**config.mk**
```make
export PLATFORM = ihp-sg13g2
export DESIGN_NAME = fp_div_iter_flat
export DESIGN_NICKNAME = d
export VERILOG_FILES = /design/src/rtl/fp_div_iter_if.sv /design/src/rtl/fp_div_iter.sv /design/src/flat_wrapper.sv
export SDC_FILE = /design/constraint.sdc
export NUM_CORES = 1
export LEC_CHECK = 0
export BUFFER_PORTS_ARGS = -buffer_cell sg13g2_buf_2
export CORE_ASPECT_RATIO = 0.6
export CORE_MARGIN = 22
export CORE_UTILIZATION = 50
export DETAILED_ROUTE_END_ITERATION = 8
export HOLD_SLACK_MARGIN = 0.1
export PLACE_DENSITY = 0.71
export SYNTH_ARGS = -nofsm -noshare
export SYNTH_HDL_FRONTEND = slang
export SYNTH_SLANG_ARGS = --single-unit
```
**constraint.sdc**
```tcl
create_clock -name clk -period 2.17 [get_ports clk]
set_clock_uncertainty 0.1 [all_clocks]
set_input_delay 0.1085 -clock clk [delete_from_list [all_inputs] [get_ports clk]]
set_output_delay 0.1085 -clock clk [all_outputs]
set_load 0.005 [all_outputs]
```
**src/rtl/fp_div_iter_if.sv**
```systemverilog
// Handshake and operand bus for fp_div_iter.
// The master drives the start request and operands; the slave (the divider)
// returns busy, the one-cycle valid pulse, the quotient and the exception flag.
interface fp_div_iter_if #(
  parameter int EXP_W = 8,
  parameter int MAN_W = 23
);
  localparam int W = 1 + EXP_W + MAN_W;

  logic         enable;
  logic [W-1:0] x;
  logic [W-1:0] y;
  logic         busy;
  logic         valid;
  logic [W-1:0] z;
  logic [1:0]   overflow;

  modport master (
    output enable, x, y,
    input  busy, valid, z, overflow
  );

  modport slave (
    input  enable, x, y,
    output busy, valid, z, overflow
  );
endinterface

```
**src/rtl/fp_div_iter.sv**
```systemverilog
// Iterative floating-point divider z = x / y with configurable exponent and
// mantissa widths. The mantissa quotient comes from a one-bit-per-cycle
// restoring divider. Denormal inputs are read as signed zero and denormal
// results flush to zero.
//
// Build option: FP_DIV_ROUND_EN selects round-to-nearest-even; without it the
// quotient is truncated (round toward zero).
//
// state  | meaning
// -------+-----------------------------------------------------------------
// S_IDLE | waiting for enable; operands captured on the accept edge
// S_DIV  | restoring division, one quotient bit per cycle, counter to 0
// S_NORM | quotient below 1.0 is shifted left and the exponent decremented
// S_PACK | round, range check, register z/overflow and pulse valid
// S_SPEC | zero/inf/NaN operand: emit the precomputed special result
module fp_div_iter #(
  parameter int EXP_W = 8,
  parameter int MAN_W = 23
) (
  input logic           clk,
  input logic           rst,
  fp_div_iter_if.slave  div_if
);

  localparam int W     = 1 + EXP_W + MAN_W;
  // Quotient bits: hidden, MAN_W mantissa, guard, plus one spare so that a
  // quotient below 1.0 still has a guard bit after the normalising shift.
  localparam int QW    = MAN_W + 3;
  localparam int CNT_W = $clog2(QW);
  localparam int BIAS  = (1 << (EXP_W - 1)) - 1;
  localparam int EW    = EXP_W + 2;

  localparam logic [EXP_W-1:0]      EXP_ONES = '1;
  localparam logic signed [EW-1:0]  EXP_TOP  = EW'((1 << EXP_W) - 1);
  localparam logic signed [EW-1:0]  EXP_ZERO = EW'(0);
  localparam logic [CNT_W-1:0]      CNT_LOAD = CNT_W'(QW - 1);

  typedef enum logic [2:0] {
    S_IDLE,
    S_DIV,
    S_NORM,
    S_PACK,
    S_SPEC
  } state_t;

  state_t                  state_q, state_d;
  logic                    sign_q, sign_d;
  logic signed [EW-1:0]    exp_q, exp_d;
  logic [MAN_W+1:0]        rem_q, rem_d;
  logic [MAN_W:0]          dvs_q, dvs_d;
  logic [QW-1:0]           quo_q, quo_d;
  logic [CNT_W-1:0]        cnt_q, cnt_d;
  logic [W-1:0]            spz_q, spz_d;
  logic [1:0]              spf_q, spf_d;
  logic [W-1:0]            z_q, z_d;
  logic [1:0]              ovf_q, ovf_d;
  logic                    valid_q, valid_d;

  // Operand fields and classification, only meaningful on the accept edge.
  logic                    xs, ys;
  logic [EXP_W-1:0]        xe, ye;
  logic [MAN_W-1:0]        xm, ym;
  logic                    x_zero, y_zero, x_inf, y_inf, x_nan, y_nan;
  logic                    x_spec, y_spec, sgn;
  logic [W-1:0]            z_qnan, z_inf, z_zero;

  assign {xs, xe, xm} = div_if.x;
  assign {ys, ye, ym} = div_if.y;

  assign x_zero = (xe == '0);
  assign y_zero = (ye == '0);
  assign x_inf  = (xe == EXP_ONES) && (xm == '0);
  assign y_inf  = (ye == EXP_ONES) && (ym == '0);
  assign x_nan  = (xe == EXP_ONES) && (xm != '0);
  assign y_nan  = (ye == EXP_ONES) && (ym != '0);
  assign x_spec = x_zero || (xe == EXP_ONES);
  assign y_spec = y_zero || (ye == EXP_ONES);
  assign sgn    = xs ^ ys;

  assign z_qnan = {1'b0, EXP_ONES, {1'b1, {(MAN_W-1){1'b0}}}};
  assign z_inf  = {sgn, EXP_ONES, {MAN_W{1'b0}}};
  assign z_zero = {sgn, {(W-1){1'b0}}};

  // Restoring divide step: subtract when the partial remainder covers the
  // divisor, then shift the remainder for the next quotient bit.
  logic             div_ge;
  logic [MAN_W+1:0] rem_sub;

  assign div_ge  = (rem_q >= {1'b0, dvs_q});
  assign rem_sub = div_ge ? (rem_q - {1'b0, dvs_q}) : rem_q;

  // Rounding increment. quo_q is normalised by the time PACK uses it:
  // quo_q[QW-1] hidden, quo_q[QW-2:2] mantissa, quo_q[1] guard, quo_q[0]
  // plus any leftover remainder form the sticky bit.
  logic round_up;
`ifdef FP_DIV_ROUND_EN
  assign round_up = quo_q[1] & (quo_q[2] | quo_q[0] | (|rem_q));
`else
  assign round_up = 1'b0;
`endif

  logic [MAN_W+1:0]      man_rnd;
  logic                  rnd_carry;
  logic [MAN_W-1:0]      man_fin;
  logic signed [EW-1:0]  exp_rnd;

  // Rounded significand and exponent feeding the PACK range check.
  always_comb begin
    man_rnd   = {1'b0, quo_q[QW-1:2]} + (MAN_W+2)'(round_up);
    rnd_carry = man_rnd[MAN_W+1];
    man_fin   = rnd_carry ? man_rnd[MAN_W:1] : man_rnd[MAN_W-1:0];
    exp_rnd   = exp_q + EW'(rnd_carry);
  end

  // Next-state and datapath updates for the sequencing FSM.
  always_comb begin
    state_d = state_q;
    sign_d  = sign_q;
    exp_d   = exp_q;
    rem_d   = rem_q;
    dvs_d   = dvs_q;
    quo_d   = quo_q;
    cnt_d   = cnt_q;
    spz_d   = spz_q;
    spf_d   = spf_q;
    z_d     = z_q;
    ovf_d   = ovf_q;
    valid_d = 1'b0;

    case (state_q)
      S_IDLE: begin
        if (div_if.enable) begin
          sign_d = sgn;
          exp_d  = EW'(xe) - EW'(ye) + EW'(BIAS);
          rem_d  = {1'b0, 1'b1, xm};
          dvs_d  = {1'b1, ym};
          quo_d  = '0;
          cnt_d  = CNT_LOAD;
          if (x_nan || y_nan || (x_zero && y_zero) || (x_inf && y_inf)) begin
            spz_d = z_qnan;
            spf_d = 2'b11;
          end else if (y_zero) begin
            spz_d = z_inf;
            spf_d = 2'b11;
          end else if (x_inf) begin
            spz_d = z_inf;
            spf_d = 2'b00;
          end else begin
            spz_d = z_zero;
            spf_d = 2'b00;
          end
          state_d = (x_spec || y_spec) ? S_SPEC : S_DIV;
        end
      end

      S_DIV: begin
        quo_d = {quo_q[QW-2:0], div_ge};
        rem_d = rem_sub << 1;
        cnt_d = cnt_q - 1'b1;
        if (cnt_q == '0) begin
          state_d = S_NORM;
        end
      end

      S_NORM: begin
        if (!quo_q[QW-1]) begin
          quo_d = quo_q << 1;
          exp_d = exp_q - EW'(1);
        end
        state_d = S_PACK;
      end

      S_PACK: begin
        if (exp_rnd >= EXP_TOP) begin
          z_d   = {sign_q, EXP_ONES, {MAN_W{1'b0}}};
          ovf_d = 2'b01;
        end else if (exp_rnd <= EXP_ZERO) begin
          z_d   = {sign_q, {(W-1){1'b0}}};
          ovf_d = 2'b10;
        end else begin
          z_d   = {sign_q, exp_rnd[EXP_W-1:0], man_fin};
          ovf_d = 2'b00;
        end
        valid_d = 1'b1;
        state_d = S_IDLE;
      end

      S_SPEC: begin
        z_d     = spz_q;
        ovf_d   = spf_q;
        valid_d = 1'b1;
        state_d = S_IDLE;
      end

      default: begin
        state_d = S_IDLE;
      end
    endcase
  end

  // State and datapath registers; reset aborts any operation in flight.
  always_ff @(posedge clk) begin
    if (rst) begin
      state_q <= S_IDLE;
      sign_q  <= 1'b0;
      exp_q   <= '0;
      rem_q   <= '0;
      dvs_q   <= '0;
      quo_q   <= '0;
      cnt_q   <= '0;
      spz_q   <= '0;
      spf_q   <= 2'b00;
      z_q     <= '0;
      ovf_q   <= 2'b00;
      valid_q <= 1'b0;
    end else begin
      state_q <= state_d;
      sign_q  <= sign_d;
      exp_q   <= exp_d;
      rem_q   <= rem_d;
      dvs_q   <= dvs_d;
      quo_q   <= quo_d;
      cnt_q   <= cnt_d;
      spz_q   <= spz_d;
      spf_q   <= spf_d;
      z_q     <= z_d;
      ovf_q   <= ovf_d;
      valid_q <= valid_d;
    end
  end

  assign div_if.busy     = (state_q != S_IDLE);
  assign div_if.valid    = valid_q;
  assign div_if.z        = z_q;
  assign div_if.overflow = ovf_q;

endmodule

```
**src/flat_wrapper.sv**
```systemverilog
// flat-port wrapper written by rule: the top's interface ports become plain ports
module fp_div_iter_flat 
#(
  parameter int EXP_W = 8,
  parameter int MAN_W = 23
)
  (clk, rst, div_if_enable, div_if_x, div_if_y, div_if_busy, div_if_valid, div_if_z, div_if_overflow);
  fp_div_iter_if #(.EXP_W(EXP_W), .MAN_W(MAN_W)) div_if_i ();
  input logic clk;
  input logic rst;
  input wire logic [$bits(div_if_i.enable)-1:0] div_if_enable;
  input wire logic [$bits(div_if_i.x)-1:0] div_if_x;
  input wire logic [$bits(div_if_i.y)-1:0] div_if_y;
  output wire logic [$bits(div_if_i.busy)-1:0] div_if_busy;
  output wire logic [$bits(div_if_i.valid)-1:0] div_if_valid;
  output wire logic [$bits(div_if_i.z)-1:0] div_if_z;
  output wire logic [$bits(div_if_i.overflow)-1:0] div_if_overflow;
  assign div_if_i.enable = div_if_enable;
  assign div_if_i.x = div_if_x;
  assign div_if_i.y = div_if_y;
  assign div_if_busy = div_if_i.busy;
  assign div_if_valid = div_if_i.valid;
  assign div_if_z = div_if_i.z;
  assign div_if_overflow = div_if_i.overflow;
  fp_div_iter #(.EXP_W(EXP_W), .MAN_W(MAN_W)) u_core (.clk(clk), .rst(rst), .div_if(div_if_i));
endmodule
```
# ---- Word-level counts from Yosys, hierarchy flattened
# Index checks and enable logic that the tools add are counted.
# Widths: inputs -> output; s select.
dict set report classes {
  n_addsub 5
  order_cmp 3
  n_eq_ne 9
  n_mux 27
  bitwise_logic 1
  n_reduce_logical 32
}
# op count
set ops {}
lappend ops {{$mux 31} 4}
lappend ops {{$pmux 26 s3} 1}
lappend ops {{$pmux 32 s2} 1}
lappend ops {{$mux 26} 2}
lappend ops {{$pmux 25 s2} 1}
lappend ops {{$logic_not 23->1} 2}
lappend ops {{$reduce_bool 23->1} 2}
lappend ops {{$mux 32} 1}
lappend ops {{$ge 25x24->1} 1}
lappend ops {{$mux 25} 1}
lappend ops {{$mux 24} 1}
lappend ops {{$sub 24x24->24} 1}
lappend ops {{$mux 10} 2}
lappend ops {{$pmux 10 s2} 1}
lappend ops {{$eq 8x8->1 const B} 2}
lappend ops {{$logic_not 8->1} 2}
lappend ops {{$add 10x7->10 const B} 1}
lappend ops {{$ge 10x9->1 const B} 1}
lappend ops {{$le 10x1->1 const B} 1}
lappend ops {{$pmux 5 s2} 1}
lappend ops {{$sub 10x2->10 const B} 1}
lappend ops {{$mux 3} 3}
lappend ops {{$pmux 3 s3} 1}
lappend ops {{$sub 8x8->9} 1}
lappend ops {{other kinds (20)} 42}
dict set report totals {
  ff_bits 163
  inputBits 67
  out_inout_bits 36
  word_cells 90
}

# ---- Depth between registers and ports, before layout
# Gate-level depths: netlist (run 1).
dict set report depth {
  depth_word 6
  depth_mapped 15
  ltp_nobuf 11
}

# ---- Worst setup path after synthesis (run 1)
# No wires, ideal clock.
dict set report synth_path {
  path_kind {reg-to-reg}
  startpoint {register u_core.dvs_q[0]}
  endpoint {register u_core.rem_q[16]}
  setup_ns 0.135
  arrival_time_ns 1.627
  required_ns 1.935
  slack_ns 0.308
  stages_incl_launch_ff 15
  synth_period_minus_slack_ns 1.862
  path_cell_list {dfrbpq_1 -> nor2b_2 -> a21oi_2 -> a221oi_1 -> buf_4 -> a21oi_2 -> nor3_2 -> nor4_2 -> nor4_2 -> buf_8 -> or2_1 -> buf_2 -> nor4_1 -> mux2_1 -> nor4_2}
}
dict set report synth_between {
  elab_chain_cells 3
}
# element line_no
set synth_rtl {}
lappend synth_rtl {{start, declared} fp_div_iter.sv:50} ;# logic [MAN_W:0] dvs_q, dvs_d;
lappend synth_rtl {{start signal, assigned} fp_div_iter.sv:221} ;# dvs_q <= dvs_d;
lappend synth_rtl {{$sub 24x24->24 / $ge 25x24->1 (equally long branches)} {fp_div_iter.sv:90, fp_div_iter.sv:89}}
lappend synth_rtl {{$mux 24 (*)} fp_div_iter.sv:90} ;# assign rem_sub = div_ge ? (rem_q - {1'b0, dvs_q}) : rem_q;
lappend synth_rtl {{$pmux 25 s2 (*)} fp_div_iter.sv:130} ;# case (state_q)
lappend synth_rtl {{end signal, assigned} fp_div_iter.sv:220} ;# rem_q <= rem_d;
lappend synth_rtl {{end, declared} fp_div_iter.sv:49} ;# logic [MAN_W+1:0] rem_q, rem_d;
# Mark *: on every way between the ends. The rest lies on a longest branch, timed or not.
# A chain may end at the register's enable or synchronous reset.

# ---- Worst setup path after layout (run 1)
dict set report layout_path {
  startpoint {register u_core.dvs_q[0]}
  endpoint {register u_core.rem_q[17]}
}
# The elaborated chain is that of the path after synthesis.

==> key figures, run 1 <==
Place
  • PortBufs: 102
  • Area after DPL: 0.0169 sq mm
  • Setup slack at placement: 63.4 ps
  • Hpwl dp: 26.6 mm
  • Placer Congestion: 0.523

Global routing
  • Vias in the first global route: 8552
  • Largest net degree at the start of global routing: 17
  • Gr usage total: 9.66%
  • Initial antenna violation count: 0
  • First-pass GRT wire length: 54.5 mm
  • Remaining global-route overflow: 0

Yosys
  • Synth unique cells: 36
  • Avg Synthesized Cell Area: 14.6 sq um
  • Gate Count Post-Synth: 1032
  • Synth Flop Type: dfrbpq_1
  • Synth Register Bits: 133
  • Post-synthesis xor/xnor area fraction: 4.44%
  • Compound-Gate Fraction of Synth Area: 18.6%
  • Mux contribution to synthesized area: 0.604%
  • YS warnings: 1
  • Main combinational cell family by area after synthesis: simple AND/OR/NAND/NOR gates
  • Simple-gate share of the synthesized area: 25.3%
  • Post-Syn Area: 0.0150 sq mm
  • Sequential element share of the synthesized area: 43.3%

Critical path
  • WS Path Type: flip-flop to flip-flop
  • CP cell instances: nor2b_2 -> a21oi_2 -> a221oi_1 -> buf_4 -> a21oi_2 -> nor3_2 -> nor4_2 -> nor4_2 -> buf_4 -> buf_1 -> nor3_1 -> mux2_1 -> xor2_1 -> a21o_1
  • Worst Setup Start Kind: flip-flop
  • CP endpoint kind: flip-flop
  • CP Buf/Inv Count: 3
  • CP max stage delay: 200 ps
  • Crit path max fanout: 7
  • CP arrival: 2220 ps
  • CP required: 2310 ps
  • Crit-path slowest cell: dfrbpq_1
  • Worst path top cell family by delay: simple AND/OR/NAND/NOR gates

Final layout
  • Final instance area: 0.0197 sq mm
  • ANT cells: 0
  • Post-Route Utilization: 66.6%
  • Share of layout cells above drive strength 1: 13.4%
  • Area growth, synth to finish: 31.0%
  • Fillers: 1488
  • Nets: 1491

Timing
  • Setup tns final: 0 ps
  • Worst slew pin tran: 435 ps
  • Final Critical Period: 2080 ps
  • Final-report setup violation count: 0
  • Count of pins over their slew limit: 0
  • Max-fanout violation count: 1
  • Worst slew margin: 82.7%
  • Fmax: 480 MHz
  • Fraction of the cycle the final worst path needs: 96.0%
  • Final worst slack: 86.1 ps
  • Final Hold Violating Endpoints: 0
  • RSZ-0062 raised after global routing: yes

Drt
  • DR WL/cell: 24.9 microns
  • Initial drt markers: 312
  • Metal3 wire len: 17.4 mm
  • ANT nets after route: 0
  • Wire length on Metal2: 17.0 mm
  • Vias per cell: 5.88
  • Vias: 8385
  • DR DRC count: 0
  • First-pass DRT Iterations: 5
  • Metal4 routed WL: 1.16 mm
  • WL final: 35.6 mm

CTS
  • Clock latency on the worst-skew pair: 370 ps
  • CTS clk-pin slew, worst paths: 30 ps
  • Clk root buf: buf_8
  • CTS tree: done
  • CTS sink cnt: 133
  • CTS H-tree lvls: 5
  • Clock buffer depth: 3
  • Inserted Clock Buffers: 49

Die
  • Core area: 0.0296 sq mm
  • Die Ht: 178 microns
  • # Taps: 0
  • Top Ports: 103
  • Die area: 0.0478 sq mm
  • FP Rows: 35
  • Die Span X: 268 microns
  • Starting Density: 50.8%

Power
  • Clock Power Share: 37.1%
  • IR drop worst, VDD: 11.5 mV
  • Sw Ratio: 23.6%
  • Internal: 6.44 mW
  • Logic pwr share: 19.5%
  • Leak: 746 nW
  • Pwr dens: 428 mW/mm^2
  • NetSw: 1.99 mW
  • Sequential power share: 43.4%

Status
  • Failing checks: fanout limit
  • Status: finished with violations

Min path
  • HP Class: primary input to flip-flop

Flow run
  • Total of max-cap violations: 0
## layout by cell type, fill, tap and decap left out, types with 24 or more instances in the layout
master,instances
a21oi_1,87
nand2_1,109
buf_1,109
tiehi,133
dfrbpq_1,128
o21ai_1,72
a22oi_1,76
inv_1,65
nor2b_1,35
nand2b_1,41
nor2_1,100
nor3_1,44
buf_2,108
xnor2_1,26
nor4_1,24
buf_8,35
dlygate4sd3_1,66
## final timing paths
| kind | from | endpoint | slack, ps | cells after the start |
|---|---|---|---|---|
| hold / removal | div_if_x[26] | u_core.spz_q[30] | 100 | 5 |
| setup reg to reg | u_core.dvs_q[0] | u_core.rem_q[17] | 90 | 14 |
| hold reg to reg | u_core.div_if.z[24] | u_core.div_if.z[24] | 200 | 2 |
| setup / recovery | u_core.dvs_q[0] | u_core.rem_q[17] | 90 | 14 |
## stage by stage
stage / cells / hold WS (ps) / total power [mW]
floorplan: 1164 / 114 / 4.76
global placement: 1291 / 172 / 5.09
detailed placement: 1291 / 172 / 5.12
CTS: 1411 / 101 / 8.33
global route: 1427 / 118 / 8.73
finish: 1427 / 97.4 / 8.43
## metal layers
metal	vias to the layer above	share of wire, %	GRT usage, %
Metal2	3845	48	21.6
Metal1	4332	-	-
Metal4	2	3.3	0.224
Metal5	-	0.011	0
Metal3	206	49	17.3
## synth_stat cells (3+ instances only)
| master | number | share of area [%] |
|---|---|---|
| dfrbpq_1 | 133 | 43 |
| nand2_1 | 109 | 5.3 |
| nor2_1 | 100 | 4.8 |
| a21oi_1 | 87 | 5.3 |
| a22oi_1 | 76 | 5.5 |
| o21ai_1 | 72 | 4.3 |
| inv_1 | 60 | 2.2 |
| buf_1 | 50 | 2.4 |
| nor3_1 | 45 | 2.7 |
| nand2b_1 | 42 | 2.5 |
| nor2b_1 | 36 | 2.2 |
| xnor2_1 | 26 | 2.5 |
| nor4_1 | 25 | 1.8 |
| a221oi_1 | 20 | 1.9 |
| xor2_1 | 20 | 1.9 |
| nand4_1 | 15 | 1.1 |
| buf_4 | 14 | 1.4 |
| a21o_1 | 13 | 1.1 |
| nand3_1 | 10 | 0.60 |
| buf_2 | 9 | 0.54 |
| or2_1 | 9 | 0.54 |
| and2_1 | 8 | 0.48 |
| buf_8 | 7 | 1.1 |
| nand3b_1 | 7 | 0.59 |
| and3_1 | 6 | 0.51 |
| a21oi_2 | 5 | 0.48 |
| and4_1 | 5 | 0.48 |
| mux2_1 | 5 | 0.60 |
| nor4_2 | 5 | 0.72 |
| nor2b_2 | 3 | 0.25 |
| or3_1 | 3 | 0.25 |
## worst min-delay path: stages
cell and delay, ps:
buf_2 80, nand4_1 50, nor2_1 70, nor3_1 130
a21oi_1 80
## sequential cells by signal, indices dropped and copies added, names as in the netlist
name and count:
u_core.cnt_q 5, u_core.div_if.overflow 2, u_core.div_if.valid 1, u_core.div_if.z 32
u_core.dvs_q 24, u_core.exp_q 10, u_core.quo_q 26, u_core.rem_q 25
u_core.sign_q 1, u_core.spf_q 1, u_core.spz_q 3, u_core.state_q 3
## layout make-up
type / instances / area [sq um] / share of cell area (%)
Inverter: 61 / 334 / 1.69
Timing Repair Buffer: 289 / 2950 / 15.0
Multi-Input combinational cell: 757 / 7390 / 37.5
Clock inverter: 5 / 27.2 / 0.138
Tie cell: 133 / 965 / 4.90
Sequential cell: 133 / 6520 / 33.1
Clock buffer: 49 / 1500 / 7.63
## cell families after synthesis
logic type,count (synthesis)
AOI/OAI and AO/OA,273
xor gates and xnor gates,46
buffers and inverters,141
DFF,133
muxes,5
other,1
and+or+nand+nor,433
## what timing repair did
action | CTS | global route
setup endpoints to repair | 0 | 24
setup buffers | 0 | 16
resized for setup | 0 | 14
endpoints found under the hold margin | 70 | 0
hold buffers | 66 | 0
## power by group through the flow
stage | Clock (mW) | Combinational, mW | Sequential [mW]
finish | 3.13 | 1.64 | 3.66
global route | 3.27 | 1.78 | 3.67
CTS | 3.15 | 1.53 | 3.65
detailed placement | 0 | 1.44 | 3.68
global placement | 0 | 1.42 | 3.67
floorplan | 0 | 1.16 | 3.61
No activity file was read; power rests on OpenSTA's default activity.
==> run 2: changes to the inputs <==
==> constraint.sdc (replaced) <==
create_clock -name clk -period 2.17 [get_ports clk]
set_clock_uncertainty 0.1 [all_clocks]
set_input_delay 0.434 -clock clk [delete_from_list [all_inputs] [get_ports clk]]
set_output_delay 0.434 -clock clk [all_outputs]
set_load 0.005 [all_outputs]
==> run 2 against run 1 <==
Against the previous run: the run still ends with fanout limit unresolved; register-to-register slack got worse by 30 ps; utilization down 3.6 points; total power is 1.2% lower; critical endpoint is now u_core.rem_q[9]; via count decreased by 3.8%; critical path type unchanged; cell count decreased by 5.0%; hold slack improved by 40 ps.
==> key figures, run 2 (synthesis gave the netlist of run 1 again) <==
Status
  • Status: finished with violations
  • Failing checks: fanout limit

CTS
  • CTS H-tree lvls: 5
  • Clock buffer depth: 3
  • CTS clk-pin slew, worst paths: 20 ps
  • Clock latency on the worst-skew pair: 370 ps
  • CTS sink cnt: 133
  • Inserted Clock Buffers: 49
  • CTS tree: done
  • Clk root buf: buf_8

Power
  • Clock Power Share: 37.4%
  • IR drop worst, VDD: 7.19 mV
  • NetSw: 1.97 mW
  • Sw Ratio: 23.7%
  • Internal: 6.36 mW
  • Leak: 780 nW
  • Logic pwr share: 18.6%
  • Sequential power share: 44.0%
  • Pwr dens: 447 mW/mm^2

Critical path
  • Crit path max fanout: 6
  • CP arrival: 2250 ps
  • CP required: 2300 ps
  • CP max stage delay: 220 ps
  • CP endpoint kind: flip-flop
  • Worst Setup Start Kind: flip-flop
  • Crit-path slowest cell: nor4_2
  • WS Path Type: flip-flop to flip-flop
  • CP cell instances: nor2b_2 -> nor2_2 -> a221oi_1 -> buf_4 -> a21oi_2 -> nor3_2 -> nor4_2 -> nor4_2 -> buf_2 -> buf_1 -> nor3_2 -> xor2_1 -> a22oi_1 -> a21oi_1

Global routing
  • Largest net degree at the start of global routing: 17
  • Initial antenna violation count: 0
  • First-pass GRT wire length: 51.8 mm
  • Remaining global-route overflow: 0
  • Gr usage total: 9.17%
  • Vias in the first global route: 8078

Min path
  • HP Class: primary input to flip-flop

Timing
  • Final Hold Violating Endpoints: 0
  • Final-report setup violation count: 0
  • RSZ-0062 raised after global routing: yes
  • Fraction of the cycle the final worst path needs: 97.6%
  • Fmax: 472 MHz
  • Max-fanout violation count: 1
  • Worst slew pin tran: 409 ps
  • Worst slew margin: 83.7%
  • Count of pins over their slew limit: 0
  • Final Critical Period: 2120 ps

Die
  • Top Ports: 103
  • FP Rows: 35
  • Die Span X: 268 microns
  • Die Ht: 178 microns
  • # Taps: 0
  • Starting Density: 50.8%
  • Die area: 0.0478 sq mm
  • Core area: 0.0296 sq mm

Flow run
  • Total of max-cap violations: 0

Drt
  • DR WL/cell: 25.0 microns
  • WL final: 33.9 mm
  • Initial drt markers: 410
  • ANT nets after route: 0
  • DR DRC count: 0
  • First-pass DRT Iterations: 5
  • Vias: 8068
  • Vias per cell: 5.95

Place
  • PortBufs: 102
  • Placer Congestion: 0.523
  • Hpwl dp: 26.3 mm
  • # placed instances: 1283

Final layout
  • Post-Route Utilization: 63.0%
  • Most frequent cells in the layout: tiehi, dfrbpq_1, buf_2, nand2_1
  • Largest register FFs: 32
  • Nets: 1419
  • ANT cells: 0
  • Area growth, synth to finish: 24.0%
  • Share of layout cells above drive strength 1: 15.1%
  • Most common cell after layout, fill and taps aside: tiehi
  • Finished Layout Cells: 1355
[run 2: changes by cell type in the layout (fill, tap and decap cells not counted), sizes merged]
cell	delta
dlygate4sd3	-66
buf	-6
[run 2: timing repair]
action / 4_1_cts / 5_1_grt
hold buffers: 0 / 0
endpoints found under the setup margin: 21 / 22
setup buffers: 8 / 10
pin swaps: 8 / 27
resized for setup: 7 / 19
[run 2: worst paths after layout]
path | from | end | slack [ps] | depth (start not counted)
worst max-delay path | u_core.dvs_q[4] | u_core.rem_q[9] | 50 | 14
worst min-delay path | rst | u_core.quo_q[5] | 140 | 2
worst max register to register | u_core.dvs_q[4] | u_core.rem_q[9] | 50 | 14
worst min register to register | u_core.div_if.overflow[1] | u_core.div_if.overflow[1] | 200 | 2
[run 2: layout make-up]
| type | instances | area [sq um] |
|---|---|---|
| Timing Repair Buffer | 217 | 1820 |
| Multi-Input combinational cell | 757 | 7470 |
| Tie cell | 133 | 965 |
| Clock buffer | 49 | 1500 |
| Inverter | 61 | 334 |
| Fill cell | 1615 | 11000 |
| Sequential cell | 133 | 6520 |
| Clock inverter | 5 | 27.2 |
[run 2: power by group through the flow]
stage | clock network [mW] | registers [mW] | logic [mW]
CTS | 3.14 | 3.66 | 1.44
floorplan | 0 | 3.61 | 1.16
detailed placement | 0 | 3.68 | 1.41
global route | 3.27 | 3.68 | 1.69
finish | 3.12 | 3.66 | 1.55
global placement | 0 | 3.68 | 1.39
[run 2: worst max-delay path: cells and delay by family (launching register included)]
kind                   cells  cell delay, ps
AO/OA/AOI/OAI              4             470
XOR/XNOR                   1             110
AND/OR/NAND/NOR            6             640
buffers and inverters      3             470
flip-flops                 1             190
[run 2: metrics by stage]
stage / setup slack (ps) / TNS, ps / hold WS [ps] / total power, mW / area (sq um)
global route: -76.6 / -415 / 112 / 8.64 / 18600
detailed placement: -86.1 / -486 / 196 / 5.09 / 16800
CTS: 2.60 / 0 / 110 / 8.24 / 18400
finish: 52.4 / 0 / 138 / 8.33 / 18600
global placement: 46.0 / 0 / 195 / 5.06 / 16800
floorplan: 229 / 0 / 173 / 4.76 / 16000
[run 2: metal layers]
layer | wire length, microns | up-vias | global-route usage [%]
Metal3 | 16600 | 190 | 16.5
Metal4 | 870 | 11 | 0.0374
Metal1 | - | 4191 | -
Metal5 | 67 | - | 0
Metal2 | 16400 | 3676 | 20.6
==> run 3: changes to the inputs <==
--- a/config.mk
+++ b/config.mk
@@ -11,7 +11,7 @@
 export CORE_UTILIZATION = 50
 export DETAILED_ROUTE_END_ITERATION = 8
 export HOLD_SLACK_MARGIN = 0.1
-export PLACE_DENSITY = 0.71
+export PLACE_DENSITY = 0.73
 export SYNTH_ARGS = -nofsm -noshare
 export SYNTH_HDL_FRONTEND = slang
 export SYNTH_SLANG_ARGS = --single-unit
==> run 3 against run 2 <==
Against the previous run: the flow still finishes with violations (fanout limit); via count decreased by 1.7%; routed wire length increased by 0.82%; first-iteration DRC count decreased by 2.7%; total power increased by 1.0%; design area increased by 0.37%.
==> key figures, run 3 (synthesis gave the netlist of run 1 again) <==
CTS
  • Clock buffer depth: 3
  • CTS sink cnt: 133
  • Hold buffers post-CTS: 0
  • Clock latency on the worst-skew pair: 370 ps
  • Inserted Clock Buffers: 49
  • Clk root buf: buf_8
  • CTS tree: done
  • CTS clk-pin slew, worst paths: 20 ps
  • CTS H-tree lvls: 5

Critical path
  • WS Path Type: flip-flop to flip-flop
  • Reg-to-reg endpoint: u_core.rem_q[11]
  • R2R depth: 12
  • Crit path max fanout: 5
  • CP endpoint kind: flip-flop
  • CP arrival: 2230 ps
  • R2R Setup Slk: 80 ps
  • Worst Setup Start Kind: flip-flop
  • Setup crit start: u_core.dvs_q[4]
  • CP required: 2300 ps
  • Reg-to-reg startpoint: u_core.dvs_q[4]

Die
  • Core area: 0.0296 sq mm
  • Die Ht: 178 microns
  • # Taps: 0
  • Top Ports: 103
  • Starting Density: 50.8%
  • Die Span X: 268 microns
  • Die area: 0.0478 sq mm
  • FP Rows: 35

Drt
  • Wire length on Metal2: 16.2 mm
  • WL final: 34.2 mm
  • DR DRC count: 0
  • First-pass DRT Iterations: 4
  • Vias: 7931
  • ANT nets after route: 0
  • Vias per cell: 5.85
  • Initial drt markers: 399
  • Metal4 routed WL: 829 microns
  • DR WL/cell: 25.2 microns
  • Metal3 wire len: 17.1 mm

Place
  • Setup slack at placement: -0.0207 ps
  • PortBufs: 102
  • Area after DPL: 0.0169 sq mm
  • Hpwl dp: 26.4 mm
  • Placer Congestion: 0.540
  • # placed instances: 1288

Final layout
  • Largest register FFs: 32
  • Share of layout cells above drive strength 1: 15.3%
  • Most frequent cells in the layout: tiehi, dfrbpq_1, nand2_1, buf_2, buf_1
  • Fillers: 1568
  • Nets: 1420
  • Final instance area: 0.0187 sq mm
  • Area growth, synth to finish: 24.4%
  • Most common cell after layout, fill and taps aside: tiehi
  • Finished Layout Cells: 1356
  • ANT cells: 0

Timing
  • Final Critical Period: 2090 ps
  • Final worst slack: 78.7 ps
  • RSZ-0062 raised after global routing: yes
  • Fraction of the cycle the final worst path needs: 96.4%
  • Worst slew margin: 81.9%
  • Fmax: 478 MHz
  • Max-fanout violation count: 1
  • Worst slew pin tran: 455 ps
  • Final Hold Violating Endpoints: 0
  • Count of pins over their slew limit: 0
  • Final-report setup violation count: 0
  • Setup tns final: 0 ps

Global routing
  • Vias in the first global route: 8176
  • Gr usage total: 9.23%
  • Initial antenna violation count: 0
  • First-pass GRT wire length: 52.0 mm
  • Remaining global-route overflow: 0
  • Largest net degree at the start of global routing: 17

Min path
  • HP Class: primary input to flip-flop
  • Endpoint, Worst Hold: u_core.quo_q[6]
  • Hold Path Stages: 2
  • Hold_sp: rst

Power
  • NetSw: 2.00 mW
  • Clock Power Share: 37.4%
  • Pwr dens: 450 mW/mm^2
  • Logic pwr share: 19.2%
  • IR drop worst, VDD: 9.65 mV
  • Sw Ratio: 23.7%
  • Leak: 786 nW
  • Internal: 6.42 mW
  • Pwr Total: 8.41 mW
  • Sequential power share: 43.5%

Flow run
  • Total of max-cap violations: 0

Status
  • Status: finished with violations
  • Failing checks: fanout limit
==> run 3: final cells by class <==
class / instances / area [sq um] / share of cell area [%]
Multi-Input combinational cell: 757 / 7460 / 39.9
Sequential cell: 133 / 6530 / 34.9
Timing Repair Buffer: 218 / 1880 / 10.1
Clock buffer: 49 / 1500 / 8.04
Tie cell: 133 / 965 / 5.16
Inverter: 61 / 334 / 1.78
Clock inverter: 5 / 27.2 / 0.145
==> run 3: routing by layer <==
layer	track usage (%)	vias to the layer above	share of wire [%]
Metal2	20.0	3570	47
Metal4	0.103	2	2.4
Metal5	0	-	0.15
Metal3	17.1	165	50
Metal1	-	4194	-
==> run 3: power by group through the flow <==
stage	Combinational, mW	Clock [mW]	Sequential [mW]
after detailed placement	1.44	0	3.67
after global placement	1.42	0	3.67
final	1.61	3.14	3.66
after global routing	1.75	3.29	3.67
after floorplan	1.16	0	3.61
after CTS	1.46	3.16	3.65
==> run 3: how the worst max path moves through the flow <==
stage	end	cells past startpoint	slack [ps]
6_report	u_core.rem_q[11]	12	80
5_1_grt	u_core.rem_q[14]	14	-70
3_5_place_dp	u_core.rem_q[14]	14	-0.02
3_3_place_gp	u_core.rem_q[11]	12	80
4_1_cts	u_core.rem_q[14]	14	30
2_1_floorplan	u_core.exp_q[8]	11	230
==> run 3: critical path, cell delays in order, from the launching register on <==
cell and delay (ps):
dfrbpq_1 180, nor2b_2 150, nor2_2 60, a221oi_1 210, buf_4 180, a221oi_1 120, nand2b_2 150, a21oi_2 100
o21ai_1 120, a221oi_1 210, a21oi_1 120, nor4_2 190, nor2_2 70
==> run 3: timing repair <==
action | in CTS | in global routing
pin swaps | 4 | 31
endpoints found under the setup margin | 5 | 28
cloned | 0 | 0
gates resized for setup | 2 | 33
setup buffers | 5 | 9
==> run 3: metrics by stage <==
stage | hold WS, ps | utilization [%]
3_5_place_dp | 194 | 57.0
5_1_grt | 106 | 63.2
4_1_cts | 115 | 62.4
3_3_place_gp | 192 | 57.0
2_1_floorplan | 173 | -
6_report | 129 | 63.2
